**src/rtl/sig_test_sequencer.sv**
```systemverilog
// -----------------------------------------------------------------------------
// sig_test_sequencer
// On-chip self-test controller for the microprocessor core. Runs a two-pass
// signature test: each pass pulses the core reset, counts a stimulus value onto
// the core i_pins and folds the scrambled core observables into a 16-bit
// rotate/add signature. Pass A uses SEED_A, pass B uses SEED_B; both results
// are latched and reported.
//
// Ports:
//   clk        in   1  system clock
//   reset      in   1  asynchronous active-low reset
//   start      in   1  one-cycle request, only honoured in IDLE
//   obs        in   8  pre-XOR-reduced core observables
//   dut_reset  out  1  active-high reset to the microprocessor
//   stimulus   out  8  counter driven onto the core i_pins
//   sig_a      out 16  latched pass-A signature
//   sig_b      out 16  latched pass-B signature
//   busy       out  1  high while a test is in progress
//   done       out  1  one-cycle pulse when both signatures are valid
//   pass       out  1  signature comparison result
//
// Optional feature macro: SIG_COMPARE_EN
//   defined   : EXP_A / EXP_B parameters, pass <= (sig_a==EXP_A)&&(sig_b==EXP_B)
//               when DONE is entered; holds until the next start or reset.
//   undefined : no compare logic, pass tied to 0.
// -----------------------------------------------------------------------------
module sig_test_sequencer #(
    parameter logic [7:0]  SEED_A     = 8'hAA,
    parameter logic [7:0]  SEED_B     = 8'hFF,
    parameter int unsigned RST_CYCLES = 4,
    parameter int unsigned RUN_LEN    = 255
`ifdef SIG_COMPARE_EN
    ,
    parameter logic [15:0] EXP_A      = 16'h0000,
    parameter logic [15:0] EXP_B      = 16'h0000
`endif
) (
    input  logic        clk,
    input  logic        reset,
    input  logic        start,
    input  logic [7:0]  obs,
    output logic        dut_reset,
    output logic [7:0]  stimulus,
    output logic [15:0] sig_a,
    output logic [15:0] sig_b,
    output logic        busy,
    output logic        done,
    output logic        pass
);

    typedef enum logic [2:0] {
        ST_IDLE  = 3'd0,
        ST_RST   = 3'd1,
        ST_RUN   = 3'd2,
        ST_LATCH = 3'd3,
        ST_DONE  = 3'd4
    } state_t;

    localparam logic       PASS_A   = 1'b0;
    localparam logic       PASS_B   = 1'b1;
    localparam logic [3:0] RST_LAST = 4'(RST_CYCLES - 1);
    localparam logic [7:0] RUN_LAST = 8'(RUN_LEN);

    // One signature update: 8-bit add of the scrambled observable into the
    // low byte, then rotate the whole word left by one bit.
    function automatic logic [15:0] sig_step(input logic [15:0] acc, input logic [7:0] scr);
        logic [7:0] add;
        add = acc[7:0] + scr;
        return {acc[14:8], add, acc[15]};
    endfunction

    state_t      r_state,     w_state_nxt;
    logic        r_dut_reset, w_dut_reset_nxt;
    logic [7:0]  r_stim,      w_stim_nxt;
    logic [15:0] r_acc,       w_acc_nxt;
    logic [15:0] r_sig_a,     w_sig_a_nxt;
    logic [15:0] r_sig_b,     w_sig_b_nxt;
    logic        r_busy,      w_busy_nxt;
    logic        r_done,      w_done_nxt;
    logic        r_pass_sel,  w_pass_sel_nxt;
    logic [3:0]  r_cnt,       w_cnt_nxt;

    logic [7:0]  w_scr;
    assign w_scr = (r_pass_sel == PASS_B) ? (SEED_B ^ obs) : (SEED_A ^ obs);

`ifdef SIG_COMPARE_EN
    logic r_pass, w_pass_nxt;
    logic w_cmp;
    // r_acc holds the final pass-B signature in the LATCH cycle.
    assign w_cmp = (r_sig_a == EXP_A) && (r_acc == EXP_B);
    assign pass  = r_pass;
`else
    assign pass  = 1'b0;
`endif

    // State register.
    always_ff @(posedge clk or negedge reset) begin
        if (!reset) begin
            r_state <= ST_IDLE;
        end else begin
            r_state <= w_state_nxt;
        end
    end

    // Next-state and next-register values for every sequencer register.
    always_comb begin
        w_state_nxt     = r_state;
        w_dut_reset_nxt = r_dut_reset;
        w_stim_nxt      = r_stim;
        w_acc_nxt       = r_acc;
        w_sig_a_nxt     = r_sig_a;
        w_sig_b_nxt     = r_sig_b;
        w_busy_nxt      = r_busy;
        w_done_nxt      = 1'b0;
        w_pass_sel_nxt  = r_pass_sel;
        w_cnt_nxt       = r_cnt;
`ifdef SIG_COMPARE_EN
        w_pass_nxt      = r_pass;
`endif
        case (r_state)
            ST_IDLE: begin
                if (start) begin
                    w_state_nxt     = ST_RST;
                    w_dut_reset_nxt = 1'b1;
                    w_stim_nxt      = 8'd0;
                    w_acc_nxt       = 16'd0;
                    w_busy_nxt      = 1'b1;
                    w_pass_sel_nxt  = PASS_A;
                    w_cnt_nxt       = 4'd0;
`ifdef SIG_COMPARE_EN
                    w_pass_nxt      = 1'b0;
`endif
                end else begin
                    w_state_nxt     = ST_IDLE;
                end
            end
            ST_RST: begin
                if (r_cnt == RST_LAST) begin
                    w_state_nxt     = ST_RUN;
                    w_dut_reset_nxt = 1'b0;
                end else begin
                    w_cnt_nxt       = r_cnt + 4'd1;
                end
            end
            ST_RUN: begin
                if (r_stim == RUN_LAST) begin
                    w_state_nxt = ST_LATCH;
                    // Pass B's core reset starts in the LATCH cycle, so the
                    // LATCH cycle counts as the first reset cycle of pass B.
                    if (r_pass_sel == PASS_A) begin
                        w_dut_reset_nxt = 1'b1;
                        w_cnt_nxt       = 4'd0;
                    end else begin
                        w_dut_reset_nxt = 1'b0;
                    end
                end else begin
                    w_stim_nxt = r_stim + 8'd1;
                    w_acc_nxt  = sig_step(r_acc, w_scr);
                end
            end
            ST_LATCH: begin
                if (r_pass_sel == PASS_A) begin
                    w_sig_a_nxt    = r_acc;
                    w_pass_sel_nxt = PASS_B;
                    w_stim_nxt     = 8'd0;
                    w_acc_nxt      = 16'd0;
                    if (r_cnt == RST_LAST) begin
                        w_state_nxt     = ST_RUN;
                        w_dut_reset_nxt = 1'b0;
                    end else begin
                        w_state_nxt     = ST_RST;
                        w_cnt_nxt       = r_cnt + 4'd1;
                    end
                end else begin
                    w_sig_b_nxt = r_acc;
                    w_state_nxt = ST_DONE;
                    w_done_nxt  = 1'b1;
                    w_busy_nxt  = 1'b0;
`ifdef SIG_COMPARE_EN
                    w_pass_nxt  = w_cmp;
`endif
                end
            end
            ST_DONE: begin
                w_state_nxt = ST_IDLE;
            end
            default: begin
                w_state_nxt     = ST_IDLE;
                w_dut_reset_nxt = 1'b0;
                w_busy_nxt      = 1'b0;
            end
        endcase
    end

    // Datapath and output registers.
    always_ff @(posedge clk or negedge reset) begin
        if (!reset) begin
            r_dut_reset <= 1'b0;
            r_stim      <= 8'd0;
            r_acc       <= 16'd0;
            r_sig_a     <= 16'd0;
            r_sig_b     <= 16'd0;
            r_busy      <= 1'b0;
            r_done      <= 1'b0;
            r_pass_sel  <= PASS_A;
            r_cnt       <= 4'd0;
`ifdef SIG_COMPARE_EN
            r_pass      <= 1'b0;
`endif
        end else begin
            r_dut_reset <= w_dut_reset_nxt;
            r_stim      <= w_stim_nxt;
            r_acc       <= w_acc_nxt;
            r_sig_a     <= w_sig_a_nxt;
            r_sig_b     <= w_sig_b_nxt;
            r_busy      <= w_busy_nxt;
            r_done      <= w_done_nxt;
            r_pass_sel  <= w_pass_sel_nxt;
            r_cnt       <= w_cnt_nxt;
`ifdef SIG_COMPARE_EN
            r_pass      <= w_pass_nxt;
`endif
        end
    end

    assign dut_reset = r_dut_reset;
    assign stimulus  = r_stim;
    assign sig_a     = r_sig_a;
    assign sig_b     = r_sig_b;
    assign busy      = r_busy;
    assign done      = r_done;

endmodule

```
**config.mk**
```make
export PLATFORM = asap7
export DESIGN_NAME = sig_test_sequencer
export DESIGN_NICKNAME = d
export VERILOG_FILES = /design/src/rtl/sig_test_sequencer.sv
export SDC_FILE = /design/constraint.sdc
export NUM_CORES = 1
export LEC_CHECK = 0
export ABC_AREA = 1
export CAP_MARGIN = 20
export CORE_ASPECT_RATIO = 0.6
export CORE_UTILIZATION = 50
export CORNER = BC
export CTS_CLUSTER_SIZE = 20
export DETAILED_ROUTE_END_ITERATION = 8
export DONT_BUFFER_PORTS = 1
export HOLD_SLACK_MARGIN = 5.0
export PLACE_DENSITY = 0.81
export SETUP_SLACK_MARGIN = 50.0
export SLEW_MARGIN = 20
export SYNTH_ARGS = -nofsm -noshare
export SYNTH_HDL_FRONTEND = slang
export SYNTH_SLANG_ARGS = --single-unit
```
**constraint.sdc**
```tcl
# times in ps, capacitances in fF
create_clock -name clk -period 210 [get_ports clk]
set_input_delay 21 -clock clk [delete_from_list [all_inputs] [get_ports clk]]
set_output_delay 21 -clock clk [all_outputs]
set_load 2 [all_outputs]
```
**After elaboration in Yosys (flattened, before gate mapping)**

Cells that the tools add are included.

- Flip-flop bits (word level): 67
- Bits in latches: 0
- Memory bits (writable): 0
- ROM bits: 0
- Bits of input ports: 11
- Output and inout bits: 44
- Word-level logic and storage cells: 77
- Memories: 0

- Add/subtract/negate cells: 3
- Multiply operators: 0
- Div/mod/pow operators: 0
- Order comparisons: 0
- Eq/ne operators: 13
- Shift-type cells: 0
- Muxes and demuxes: 33
- Bitwise gates (word level): 5
- Reduce and logical (&&, ||, !) cells: 13

Operators with widths:

| kind | count |
|---|---|
| 2-to-1 mux 16 bit | 3 |
| case mux 16 bit (3 select lines) | 1 |
| 2-to-1 mux 8 bit | 4 |
| case mux 8 bit (3 select lines) | 1 |
| 2-to-1 mux 4 bit | 5 |
| case mux 4 bit (4 select lines) | 1 |
| inequality test 2 bit (second input constant) | 7 |
| case mux 3 bit (4 select lines) | 1 |
| 2-to-1 mux 1 bit | 10 |
| 2-to-1 mux 3 bit | 3 |
| adder 8 x 1 -> 8 bit (second input constant) | 1 |
| adder 8 bit | 1 |
| == test 8 bit (second input constant) | 1 |
| NOT 8 bit | 1 |
| AND reduction 2 bit | 4 |
| AND reduction 4 bit | 2 |
| == test 3 x 2 -> 1 bit (second input constant) | 2 |
| case mux 1 bit (5 select lines) | 1 |
| AND reduction 5 bit | 1 |
| adder 4 x 1 -> 4 bit (second input constant) | 1 |
| == test 4 x 2 -> 1 bit (second input constant) | 1 |
| NOT 4 bit | 1 |
| nonzero test 4 bit | 1 |
| == test 3 x 1 -> 1 bit (second input constant) | 1 |
| 10 further kinds | 12 |

**Depth between registers and ports, before layout**

Gate-level depths: netlist of the first run.

- Depth after elaboration: 5
- Gate-level depth with buffers: 11
- Mapped depth without buffers: 10

**Worst setup path before layout of the first run**

Ideal clock, no wire load.

- Kind: flip-flop to flip-flop
- Start point: register r_pass_sel
- End point: register r_acc[7]
- Setup time: 15.0 ps
- Arrival: 194.3 ps
- Data required time: 195.0 ps
- Slack: 0.7 ps
- Cell stages (with the launch flop): 12
- Buffers on the path: 1
- Clock period less this slack: 209.3 ps
- Cell sequence: DFFASRHQNx1 > BUFx6f > XNOR2x2 > NAND2x1 > FAx1 > NAND2x1 > INVx1 > NAND2x1 > AOI21x1 > NOR3x1 > OAI21x1 > NAND2x1

- Word-level cells in the longest chain between the ends: 4
- Elaborated cells between the ends (all ways): 6
- Those cells by class: add/sub (1); eq/ne (1); mux (3); reduce/logical (1)

RTL lines:

| element | line | text |
|---|---|---|
| from (decl) | 80 | `logic r_pass_sel, w_pass_sel_nxt;` |
| from (signal assigned) | 218 | `r_pass_sel <= w_pass_sel_nxt;` |
| 2-to-1 mux 8 bit | 84 | `assign w_scr = (r_pass_sel == PASS_B) ? (SEED_B ^ obs) : (SEED_A ^ obs);` |
| adder 8 bit | 68 | `add = acc[7:0] + scr;` |
| 2-to-1 mux 16 bit | 146 | `if (r_stim == RUN_LAST) begin` |
| case mux 16 bit (3 select lines) | 120 | `case (r_state)` |
| to (signal assigned) | 213 | `r_acc <= w_acc_nxt;` |
| to (decl) | 75 | `logic [15:0] r_acc, w_acc_nxt;` |

Parallel ways exist; a longest one is shown, timed or not. The select of a mux whose other input is x is not followed.
A chain may end at the register's enable or synchronous reset.

**Worst setup path after layout of the first run**

- Start point: register r_pass_sel
- End point: register r_acc[8]

The elaborated chain is that of the path after synthesis.

==> results.py, run 1 <==
metrics = {
    "sta": {
        "finalCriticalPeriod_ps": 202,
        "drv_slew": 0,
        "finalSetupTns_ps": 0,
        "hold_viol_final": 0,
        "layout_setup_ws_ps": 7.96,
        "fmax_mhz": 4950,
        "rsz0062_at_grt": "yes",
        "finalClockSkew_ps": 2.63,
        "relSlewSlack_pct": 84.7,
        "setup_viol": 0,
        "tightest_slew_ps": 48.8,
        "timing.final.crit_share_pct": 96.2,
        "whs_ps": 6.19,
    },
    "layout": {
        "diodes": 0,
        "final_cells": 607,
        "final_nets": 554,
        "drive_above_1_share_pct": 30.2,
        "syn_to_final_growth_pct": 27.6,
        "fin_util_pct": 65.0,
        "fillers": 507,
    },
    "clock_tree": {
        "numCtsBuffers": 9,
        "root_buffer": "BUFx4",
        "path_clk_slew_ps": 16,
        "cts_sinks": 67,
        "cts_tree": "done",
        "clock_latency_ps": 46,
        "htree_num_levels": 3,
        "clockBufferDepth": 2,
    },
    "critical_path": {
        "rrSetupSlack_ps": 8,
        "critPathCapture": "r_acc[8]",
        "endpoint_kind": "flip-flop",
        "r2r-end": "r_acc[8]",
        "startpoint_type": "flip-flop",
        "crit_path_max_fanout": 7,
        "worstRegToRegCells": 10,
        "worstSetupPathType": "reg2reg",
        "r2r-start": "r_pass_sel",
        "critPathLaunch": "r_pass_sel",
        "worstPathArrival_ps": 234,
        "required_ps": 242,
    },
    "route": {
        "drt-total-wl_mm": 1.22,
        "dr.pass1.iters": 3,
        "wire_per_inst_um": 2.02,
        "routed_via_density": 6.62,
        "detail-route-antenna-nets": 0,
        "post-route-drc-count": 0,
        "drtIter0Drc": 59,
        "via_count": 4016,
    },
    "floorplan": {
        "core_um2": 110,
        "row_count": 30,
        "dieArea_um2": 160,
        "ios": 55,
        "die_y_um": 10.2,
        "start_util_pct": 51.0,
        "die_w_um": 15.7,
    },
    "synthesis": {
        "synth_flop_cell": "DFFASRHQNx1",
        "synth.most_common_cell": "INVx1",
        "yosys-top-cells-count": "78 x INVx1, 67 x DFFASRHQNx1, 50 x NAND2x1",
        "synth.area.top_cells": "DFFASRHQNx1 45%, NAND2x1 7.8%, NOR2x1 7.6%, OAI21x1 7.1%, AO21x1 7.0%",
        "synth_top_area_share_pct": 45.2,
        "yosys_warnings": 1,
        "ys_seq_elements": 67,
        "synth.avg_cell_area_um2": 0.137,
        "syn_inst": 409,
        "syn_area_um2": 56.2,
        "ys_seq_area_share_pct": 45.2,
        "synth_top_area_cell": "DFFASRHQNx1",
        "synthArstFlopShare_pct": 100,
        "ys_types": 35,
    },
    "place": {
        "place_ws_ps": 0.503,
        "place_inst": 538,
        "portBuffers": 0,
        "place.gp.congestion": 0.550,
        "dp_hpwl_um": 765,
    },
    "outcome": {
        "status": "complete, no violations",
    },
    "power": {
        "powerDensity_nw_per_um2": 37500,
        "leakage_nw": 40.1,
        "max-vdd-ir-drop_v": 0.0102,
    },
    "hold_path": {
        "min_path_type": "in2reg",
    },
    "run": {
        "cap_violations": 0,
    },
    "global_route": {
        "grt_overflow": 0,
        "track_usage_pct": 9.10,
        "grt_max_degree": 68,
        "grt_pass1_wl_mm": 1.82,
        "grt_pass1_vias": 3628,
    },
}
## per-stage QoR
step	area (um^2)	total power [mW]
floorplan	59.5	1.84
global placement	61.1	1.92
detailed placement	61.1	1.93
CTS	67.4	2.53
global route	71.7	2.77
finish	71.7	2.69
## registers in the layout, indices dropped and copies added (netlist names)
register	count
r_acc	16
sig_a	16
sig_b	16
stimulus	8
r_cnt	4
r_state	3
busy	1
done	1
dut_reset	1
r_pass_sel	1
## routing by layer
metal | GRT usage (%) | wire length (um) | share of wire, %
M3 | 17.6 | 583 | 48
M2 | 21.2 | 430 | 35
M7 | 0 | 0 | 0
M6 | 0 | 0 | 0
M5 | 2.11 | 37 | 3.0
M4 | 3.54 | 172 | 14
## worst min path at each step
stage | from | to | depth (start not counted)
2_1_floorplan | reset | busy | 0
3_3_place_gp | reset | r_acc[4] | 0
3_5_place_dp | reset | sig_b[3] | 0
4_1_cts | obs[5] | r_acc[7] | 5
5_1_grt | reset | busy | 4
6_report | obs[5] | r_acc[7] | 5
## power breakdown
part	internal, mW	leakage, nW	switching (mW)
Sequential	0.578	6.98	0.140
Combinational	0.738	31.8	0.878
Clock	0.186	1.32	0.168
Total	1.50	40.1	1.19
## cell type report
class / count / area (um^2) / area share, %
inverters: 83 / 3.97 / 5.53
tie cells: 68 / 2.97 / 4.15
repair buffers: 72 / 8.73 / 12.2
clock buffers: 15 / 1.66 / 2.32
well taps: 60 / 1.75 / 2.44
multi-input cells: 241 / 27.1 / 37.8
flip-flops and latches: 67 / 25.4 / 35.4
clock inverters: 1 / 0.0729 / 0.102
## cells in the final DEF, fill, tap and decap left out, types with 2 or more instances in the layout
cell,Yosys,layout
BUFx4f,0,2
NAND3x2,2,2
OR4x1,2,2
XOR2x2,12,12
BUFx2,12,12
BUFx16f,0,2
INVx3,2,2
NAND2x1,50,43
OA21x2,4,4
INVx4,0,2
NOR2x1,49,30
BUFx12f,0,6
AND3x1,5,3
NAND2x2,2,9
AOI21x1,9,9
INVx1,78,75
DFFASRHQNx1,67,67
OA211x2,2,2
BUFx6f,4,17
AO21x1,45,44
XNOR2x2,6,6
OAI21x1,34,34
BUFx3,0,36
BUFx8,0,3
AND2x2,4,4
TIEHIx1,1,67
BUFx4,0,9
NOR2x2,4,23
INVx2,1,3
## repair_timing
| item | in CTS | in global routing |
|---|---|---|
| hold buffers | 6 | 3 |
| hold endpoints to repair | 72 | 24 |
| cloned | 7 | 2 |
| pin swaps | 31 | 24 |
| gates resized for setup | 42 | 40 |
| setup buffers | 21 | 12 |
| setup endpoints to repair | 63 | 67 |
## cell families (layout without fill, tap and decap cells)
logic type               Yosys count  count (layout)  synth area share, %
AO/OA/AOI/OAI                     97              97                 17.9
XOR/XNOR                          19              19                 5.45
adder cells (fa/ha/maj)            2               2                0.597
buffers and inverters             99             171                 9.50
AND/OR/NAND/NOR                  123             123                 21.2
other                              2              68                0.156
flip-flops                        67              67                 45.2
## worst max-delay path, cell delays in order (launching register included)
cell and delay (ps):
DFFASRHQNx1 48, BUFx6f 20, BUFx3 15, XNOR2x2 22, NAND2x1 7, NAND2x1 14
INVx2 10, AOI21x1 10, AOI21x1 12, AND2x2 18, OAI21x1 9
Power figures use the tool's default switching activity.
==> run 2: changes to the inputs <==
- ABC_AREA: 1 -> not set
- SETUP_SLACK_MARGIN: 50.0 -> 2.0
==> run 2 against run 1 <==
- via count is 13% lower
- clock skew hardly changed
- core utilization is 2.9 points lower
- worst hold slack better by 3.8 ps
- synthesized cell count is 15% lower
- die area is 7.5% lower
- clock power is 7.9% higher
- cell count is 15% lower
- fmax is 11% lower
- first-iteration DRC count is 100% higher
- non-clock buffer count is 20 lower
- critical path type unchanged
- the flow now finishes with violations (negative setup slack)
==> results.py, run 2 <==
metrics = {
    "outcome": {
        "status": "complete, but fails checks",
        "violations": "negative setup slack",
    },
    "critical_path": {
        "worstRegToRegCells": 9,
        "r2r-end": "r_acc[7]",
        "required_ps": 242,
        "worstSetupPathType": "reg2reg",
        "r2r-start": "r_pass_sel",
        "startpoint_type": "flip-flop",
        "crit_path_max_fanout": 2,
        "worstPathArrival_ps": 260,
        "rrSetupSlack_ps": -18,
        "endpoint_kind": "flip-flop",
    },
    "global_route": {
        "grt_max_degree": 68,
        "grt_overflow": 0,
        "grt_pass1_wl_mm": 1.59,
        "track_usage_pct": 8.60,
        "grt_pass1_vias": 3091,
    },
    "synthesis": {
        "synth.area.top_cells": "DFFASRHQNx1 50%, OA21x2 7.8%, NAND2x1 7.0%, INVx1 4.6%, OAI22x1 3.7%",
        "synth_flop_cell": "DFFASRHQNx1",
        "synth_top_area_cell": "DFFASRHQNx1",
        "synth_xor_xnor_area_share_pct": 5.02,
        "synth.avg_cell_area_um2": 0.148,
        "synth_fa_ha_area_share_pct": 0.656,
        "synth_compound_area_share_pct": 21.1,
        "yosys-top-cells-count": "67 x DFFASRHQNx1, 54 x INVx1, 41 x NAND2x1",
        "ys_seq_elements": 67,
        "synthSimpleGateAreaFrac_pct": 15.7,
        "syn_area_um2": 51.1,
        "synth_top_area_share_pct": 49.7,
        "synth.most_common_cell": "DFFASRHQNx1",
        "ys_seq_area_share_pct": 49.7,
        "synth_comb_area_leader": "compound AO/OA/AOI/OAI gates",
        "syn_inst": 346,
        "synthArstFlopShare_pct": 100,
        "ys_types": 33,
        "yosys_warnings": 1,
    },
    "route": {
        "routed_via_density": 6.80,
        "drt-total-wl_mm": 1.03,
        "detail-route-antenna-nets": 0,
        "drtIter0Drc": 120,
        "via_count": 3508,
        "wire_per_inst_um": 1.99,
        "post-route-drc-count": 0,
        "dr.pass1.iters": 4,
    },
    "clock_tree": {
        "cts_tree": "done",
        "numCtsBuffers": 9,
        "clock_latency_ps": 47,
        "cts_sinks": 67,
        "htree_num_levels": 3,
        "clockBufferDepth": 2,
        "root_buffer": "BUFx4",
        "path_clk_slew_ps": 17,
    },
    "layout": {
        "fin_util_pct": 62.1,
        "diodes": 0,
        "drive_above_1_share_pct": 33.0,
        "most-common-layout-cells": "67 x DFFASRHQNx1, 67 x TIEHIx1, 53 x INVx1, 41 x NAND2x1, 39 x OA21x2",
        "syn_to_final_growth_pct": 19.5,
        "final_nets": 467,
        "fillers": 483,
    },
    "sta": {
        "tightest_slew_ps": 231,
        "hold_viol_final": 0,
        "fmax_mhz": 4390,
        "layout_setup_ws_ps": -17.7,
        "timing.final.crit_share_pct": 108,
        "finalClockSkew_ps": 2.60,
        "finalCriticalPeriod_ps": 228,
        "rsz0062_at_grt": "yes",
        "setup_viol": 5,
        "relSlewSlack_pct": 27.9,
        "drv_slew": 0,
    },
    "place": {
        "place.gp.congestion": 0.582,
        "dp_hpwl_um": 747,
        "portBuffers": 0,
        "place_ws_ps": -18.7,
    },
    "floorplan": {
        "start_util_pct": 52.0,
        "dieArea_um2": 148,
        "ios": 55,
        "die_w_um": 15.1,
        "row_count": 28,
        "core_um2": 98.4,
        "die_y_um": 9.83,
    },
    "power": {
        "powerDensity_nw_per_um2": 22100,
        "max-vdd-ir-drop_v": 0.00672,
        "leakage_nw": 35.9,
        "p_total_mw": 1.35,
    },
    "run": {
        "cap_violations": 0,
    },
    "hold_path": {
        "min_path_type": "in2reg",
        "hp-start": "obs[5]",
        "hold_end": "r_acc[8]",
        "hold_depth": 4,
    },
}
-- run 2: worst max-delay path, cell delays in order (launching register included) --
cell	delay, ps
DFFASRHQNx1	45
XOR2x2	24
OR2x2	19
FAx1	19
INVx1	12
AO221x1	24
AO32x1	21
AO22x1	19
XNOR2x2	19
OAI22x1	10
-- run 2: cells by family (layout without fill, tap and decap cells) --
kind of cell             after synthesis  in the layout
other                                  2             68
adder cells (fa/ha/maj)                2              2
AO/OA/AOI/OAI                         95             96
flip-flops                            67             67
buffers and inverters                 75            122
AND/OR/NAND/NOR                       89             89
XOR/XNOR                              16             16
-- run 2: worst max path at each step --
stage | start | endpoint | slack (ps) | cells past startpoint
floorplan | r_pass_sel | r_acc[7] | -31 | 10
global placement | r_pass_sel | r_acc[7] | -14 | 9
detailed placement | r_pass_sel | r_acc[7] | -19 | 9
CTS | r_pass_sel | r_acc[7] | -17 | 9
global route | r_pass_sel | r_acc[7] | -24 | 9
finish | r_pass_sel | r_acc[7] | -18 | 9
-- run 2: cell type report --
class	count	area, um^2	area share [%]
inverters	54	2.38	3.89
well taps	56	1.63	2.67
multi-input cells	203	22.0	36.0
flip-flops and latches	67	25.4	41.6
clock buffers	12	1.56	2.55
clock inverters	4	0.350	0.573
tie cells	68	2.97	4.87
repair buffers	52	4.83	7.90
-- run 2: metrics by stage --
stage / setup TNS, ps / cells / cell area [um^2] / hold slack [ps]
2_1_floorplan: -128 / 412 / 54.2 / 4.10
3_3_place_gp: -17.8 / 484 / 57.6 / 5.59
3_5_place_dp: -33.0 / 484 / 57.6 / 5.64
4_1_cts: -43.7 / 513 / 60.7 / 9.00
5_1_grt: -66.7 / 516 / 61.1 / 8.26
6_report: -44.0 / 516 / 61.1 / 9.97
-- run 2: where the power goes --
part / total (mW) / internal, mW / leakage [nW] / switching, mW
logic: 0.419 / 0.245 / 27.1 / 0.174
clock network: 0.382 / 0.199 / 1.55 / 0.183
registers: 0.547 / 0.425 / 7.22 / 0.122
-- run 2: routing by layer --
layer  vias to the layer above  global-route usage, %  wire length [um]
M2                        1917                   20.7               378
M3                         263                   14.9               455
M1                        1284                      -                 -
M7                           -                      0                 0
M4                          44                   4.86               154
M6                           0                      0                 0
M5                           0                   2.26                40
-- run 2: repair_timing --
| item | in CTS | in global routing |
|---|---|---|
| endpoints found under the hold margin | 76 | 0 |
| hold buffers | 9 | 0 |
| setup buffers | 4 | 3 |
| endpoints found under the setup margin | 6 | 32 |
| gates cloned | 0 | 1 |
| pin swaps | 14 | 14 |
| resized for setup | 2 | 7 |
==> run 3: changes to the inputs <==
- MAX_ROUTING_LAYER: not set -> M5
- PLACE_DENSITY: 0.81 -> 0.79
- clock period: 210 -> 280 ps (I/O delays scaled with it)
==> run 3 against run 2 <==
- the flow now finishes without violations
- register-to-register slack improved by 41 ps
- core utilization down 2.8 points
- clock power down 34%
- worst setup slack improved by 41 ps
- fmax is 11% lower
- first-iteration DRC count grew 5.0%
- clock skew increased by 0.48 ps
- count of clock-buffer cells in the layout down 3
- via count decreased by 3.6%
- critical path type unchanged
- largest power group unchanged
- highest routed layer unchanged
==> results.py, run 3 (same netlist as run 2, synthesis figures left out) <==
metrics = {
    "hold_path": {
        "hold_depth": 3,
        "min_path_type": "in2reg",
    },
    "run": {
        "cap_violations": 0,
    },
    "critical_path": {
        "worstRegToRegCells": 6,
        "crit_chain": "OR3x1 > OR4x1 > AO221x1 > OR4x1 > XOR2x2 > AND2x4",
        "endpoint_kind": "flip-flop",
        "critPathMaxStageDelay_ps": 52,
        "required_ps": 315,
        "worstSetupPathType": "reg2reg",
        "cpMaxStageDelayCell": "DFFASRHQNx1",
        "startpoint_type": "flip-flop",
        "worstPathArrival_ps": 291,
        "crit_buf_inv": 0,
        "rrSetupSlack_ps": 23,
        "crit_path_max_fanout": 7,
        "path_delay_family": "simple AND/OR/NAND/NOR gates",
        "critPathMostFrequentCell": "OR4x1",
        "path_depth": 6,
    },
    "layout": {
        "final_nets": 435,
        "fillers": 476,
        "syn_to_final_growth_pct": 14.1,
        "drive_above_1_share_pct": 27.1,
        "most-common-layout-cells": "67 x DFFASRHQNx1, 67 x TIEHIx1, 54 x INVx1, 41 x NAND2x1, 39 x OA21x2",
        "diodes": 0,
        "fin_util_pct": 59.3,
    },
    "sta": {
        "timing.final.crit_share_pct": 91.6,
        "fmax_mhz": 3900,
        "hold_viol_final": 0,
        "drv_slew": 0,
        "tightest_slew_ps": 72.4,
        "finalClockSkew_ps": 3.08,
        "finalSetupTns_ps": 0,
        "whs_ps": 8.12,
        "rsz0062_at_grt": "no",
        "relSlewSlack_pct": 77.4,
        "finalCriticalPeriod_ps": 257,
        "setup_viol": 0,
    },
    "route": {
        "post-route-drc-count": 0,
        "routed_via_density": 6.99,
        "via_count": 3383,
        "drtIter0Drc": 126,
        "wire_per_inst_um": 2.00,
        "dr.pass1.iters": 4,
        "detail-route-antenna-nets": 0,
        "drt-total-wl_um": 967,
    },
    "floorplan": {
        "dieArea_um2": 148,
        "die_w_um": 15.1,
        "die_y_um": 9.83,
        "start_util_pct": 52.0,
        "row_count": 28,
        "ios": 55,
        "core_um2": 98.4,
    },
    "clock_tree": {
        "cts_tree": "done",
        "numCtsBuffers": 9,
        "clockBufferDepth": 2,
        "htree_num_levels": 3,
        "postCtsSetupBuffers": 0,
        "path_clk_slew_ps": 19,
        "cts_sinks": 67,
        "root_buffer": "BUFx4",
        "clock_latency_ps": 48,
    },
    "global_route": {
        "track_usage_pct": 10.5,
        "grt_pass1_wl_mm": 1.50,
        "grt_overflow": 0,
        "grt_pass1_vias": 2854,
        "grt_max_degree": 68,
    },
    "power": {
        "powerDensity_nw_per_um2": 16400,
        "leakage_nw": 30.7,
        "max-vdd-ir-drop_v": 0.00506,
    },
    "place": {
        "dp_hpwl_um": 705,
        "portBuffers": 0,
        "place.gp.congestion": 0.643,
    },
    "outcome": {
        "status": "complete, no violations",
    },
}
-- run 3: cell count changes in the layout (fill, tap and decap cells not counted), sizes merged --
cell,previous run,this run
AOI21,4,3
CKINVDC,0,2
INV,58,59
BUF,64,30
-- run 3: per-stage QoR --
step	cells	power (mW)	area (um^2)	setup slack (ps)
after floorplan	412	0.669	54.0	30.3
after global placement	456	0.686	54.9	36.3
after detailed placement	456	0.690	54.9	31.9
after CTS	477	0.948	57.4	27.2
after global routing	484	0.979	58.4	19.9
final	484	0.955	58.4	23.4
-- run 3: final cells by class --
type | instances | area, um^2 | area share [%]
Clock buffer | 9 | 0.919 | 1.57
Clock inverter | 7 | 1.14 | 1.95
Inverter | 54 | 2.36 | 4.05
Multi-Input combinational cell | 202 | 21.7 | 37.2
Sequential cell | 67 | 25.4 | 43.5
Tap cell | 56 | 1.63 | 2.80
Tie cell | 68 | 2.97 | 5.10
Timing Repair Buffer | 21 | 2.22 | 3.80
-- run 3: repair_timing --
action / in CTS / in global routing
hold buffers: 5 / 5
endpoints found under the setup margin: 0 / 0
endpoints found under the hold margin: 72 / 36
resized for setup: 0 / 0
-- run 3: where the power goes --
part | internal (mW) | switching, mW | total (mW)
sequential | 0.318 | 0.0984 | 0.416
combinational | 0.168 | 0.117 | 0.285
clock | 0.0973 | 0.156 | 0.254
-- run 3: layer usage --
metal | vias up | share of wire, % | wire (um) | track usage [%]
M1 | 1218 | - | - | -
M2 | 1841 | 37 | 359 | 20.1
M3 | 273 | 42 | 403 | 12.8
M4 | 51 | 15 | 149 | 3.85
M5 | 0 | 5.7 | 55 | 3.41
M6 | 0 | 0 | 0 | -
M7 | - | 0 | 0 | -
-- run 3: worst paths after layout --
| kind | from | end |
|---|---|---|
| setup / recovery | stimulus[1] | r_cnt[3] |
| hold / removal | obs[0] | r_acc[1] |
| setup reg to reg | stimulus[1] | r_cnt[3] |
| hold reg to reg | r_acc[8] | r_acc[9] |
| max in group asynchronous | reset | sig_a[2] |
| min in group asynchronous | reset | stimulus[1] |
-- run 3: worst reg2reg max path, stage delays in order (launching register included) --
cell	delay [ps]
DFFASRHQNx1	52
OR3x1	36
OR4x1	45
AO221x1	37
OR4x1	33
XOR2x2	27
AND2x4	13
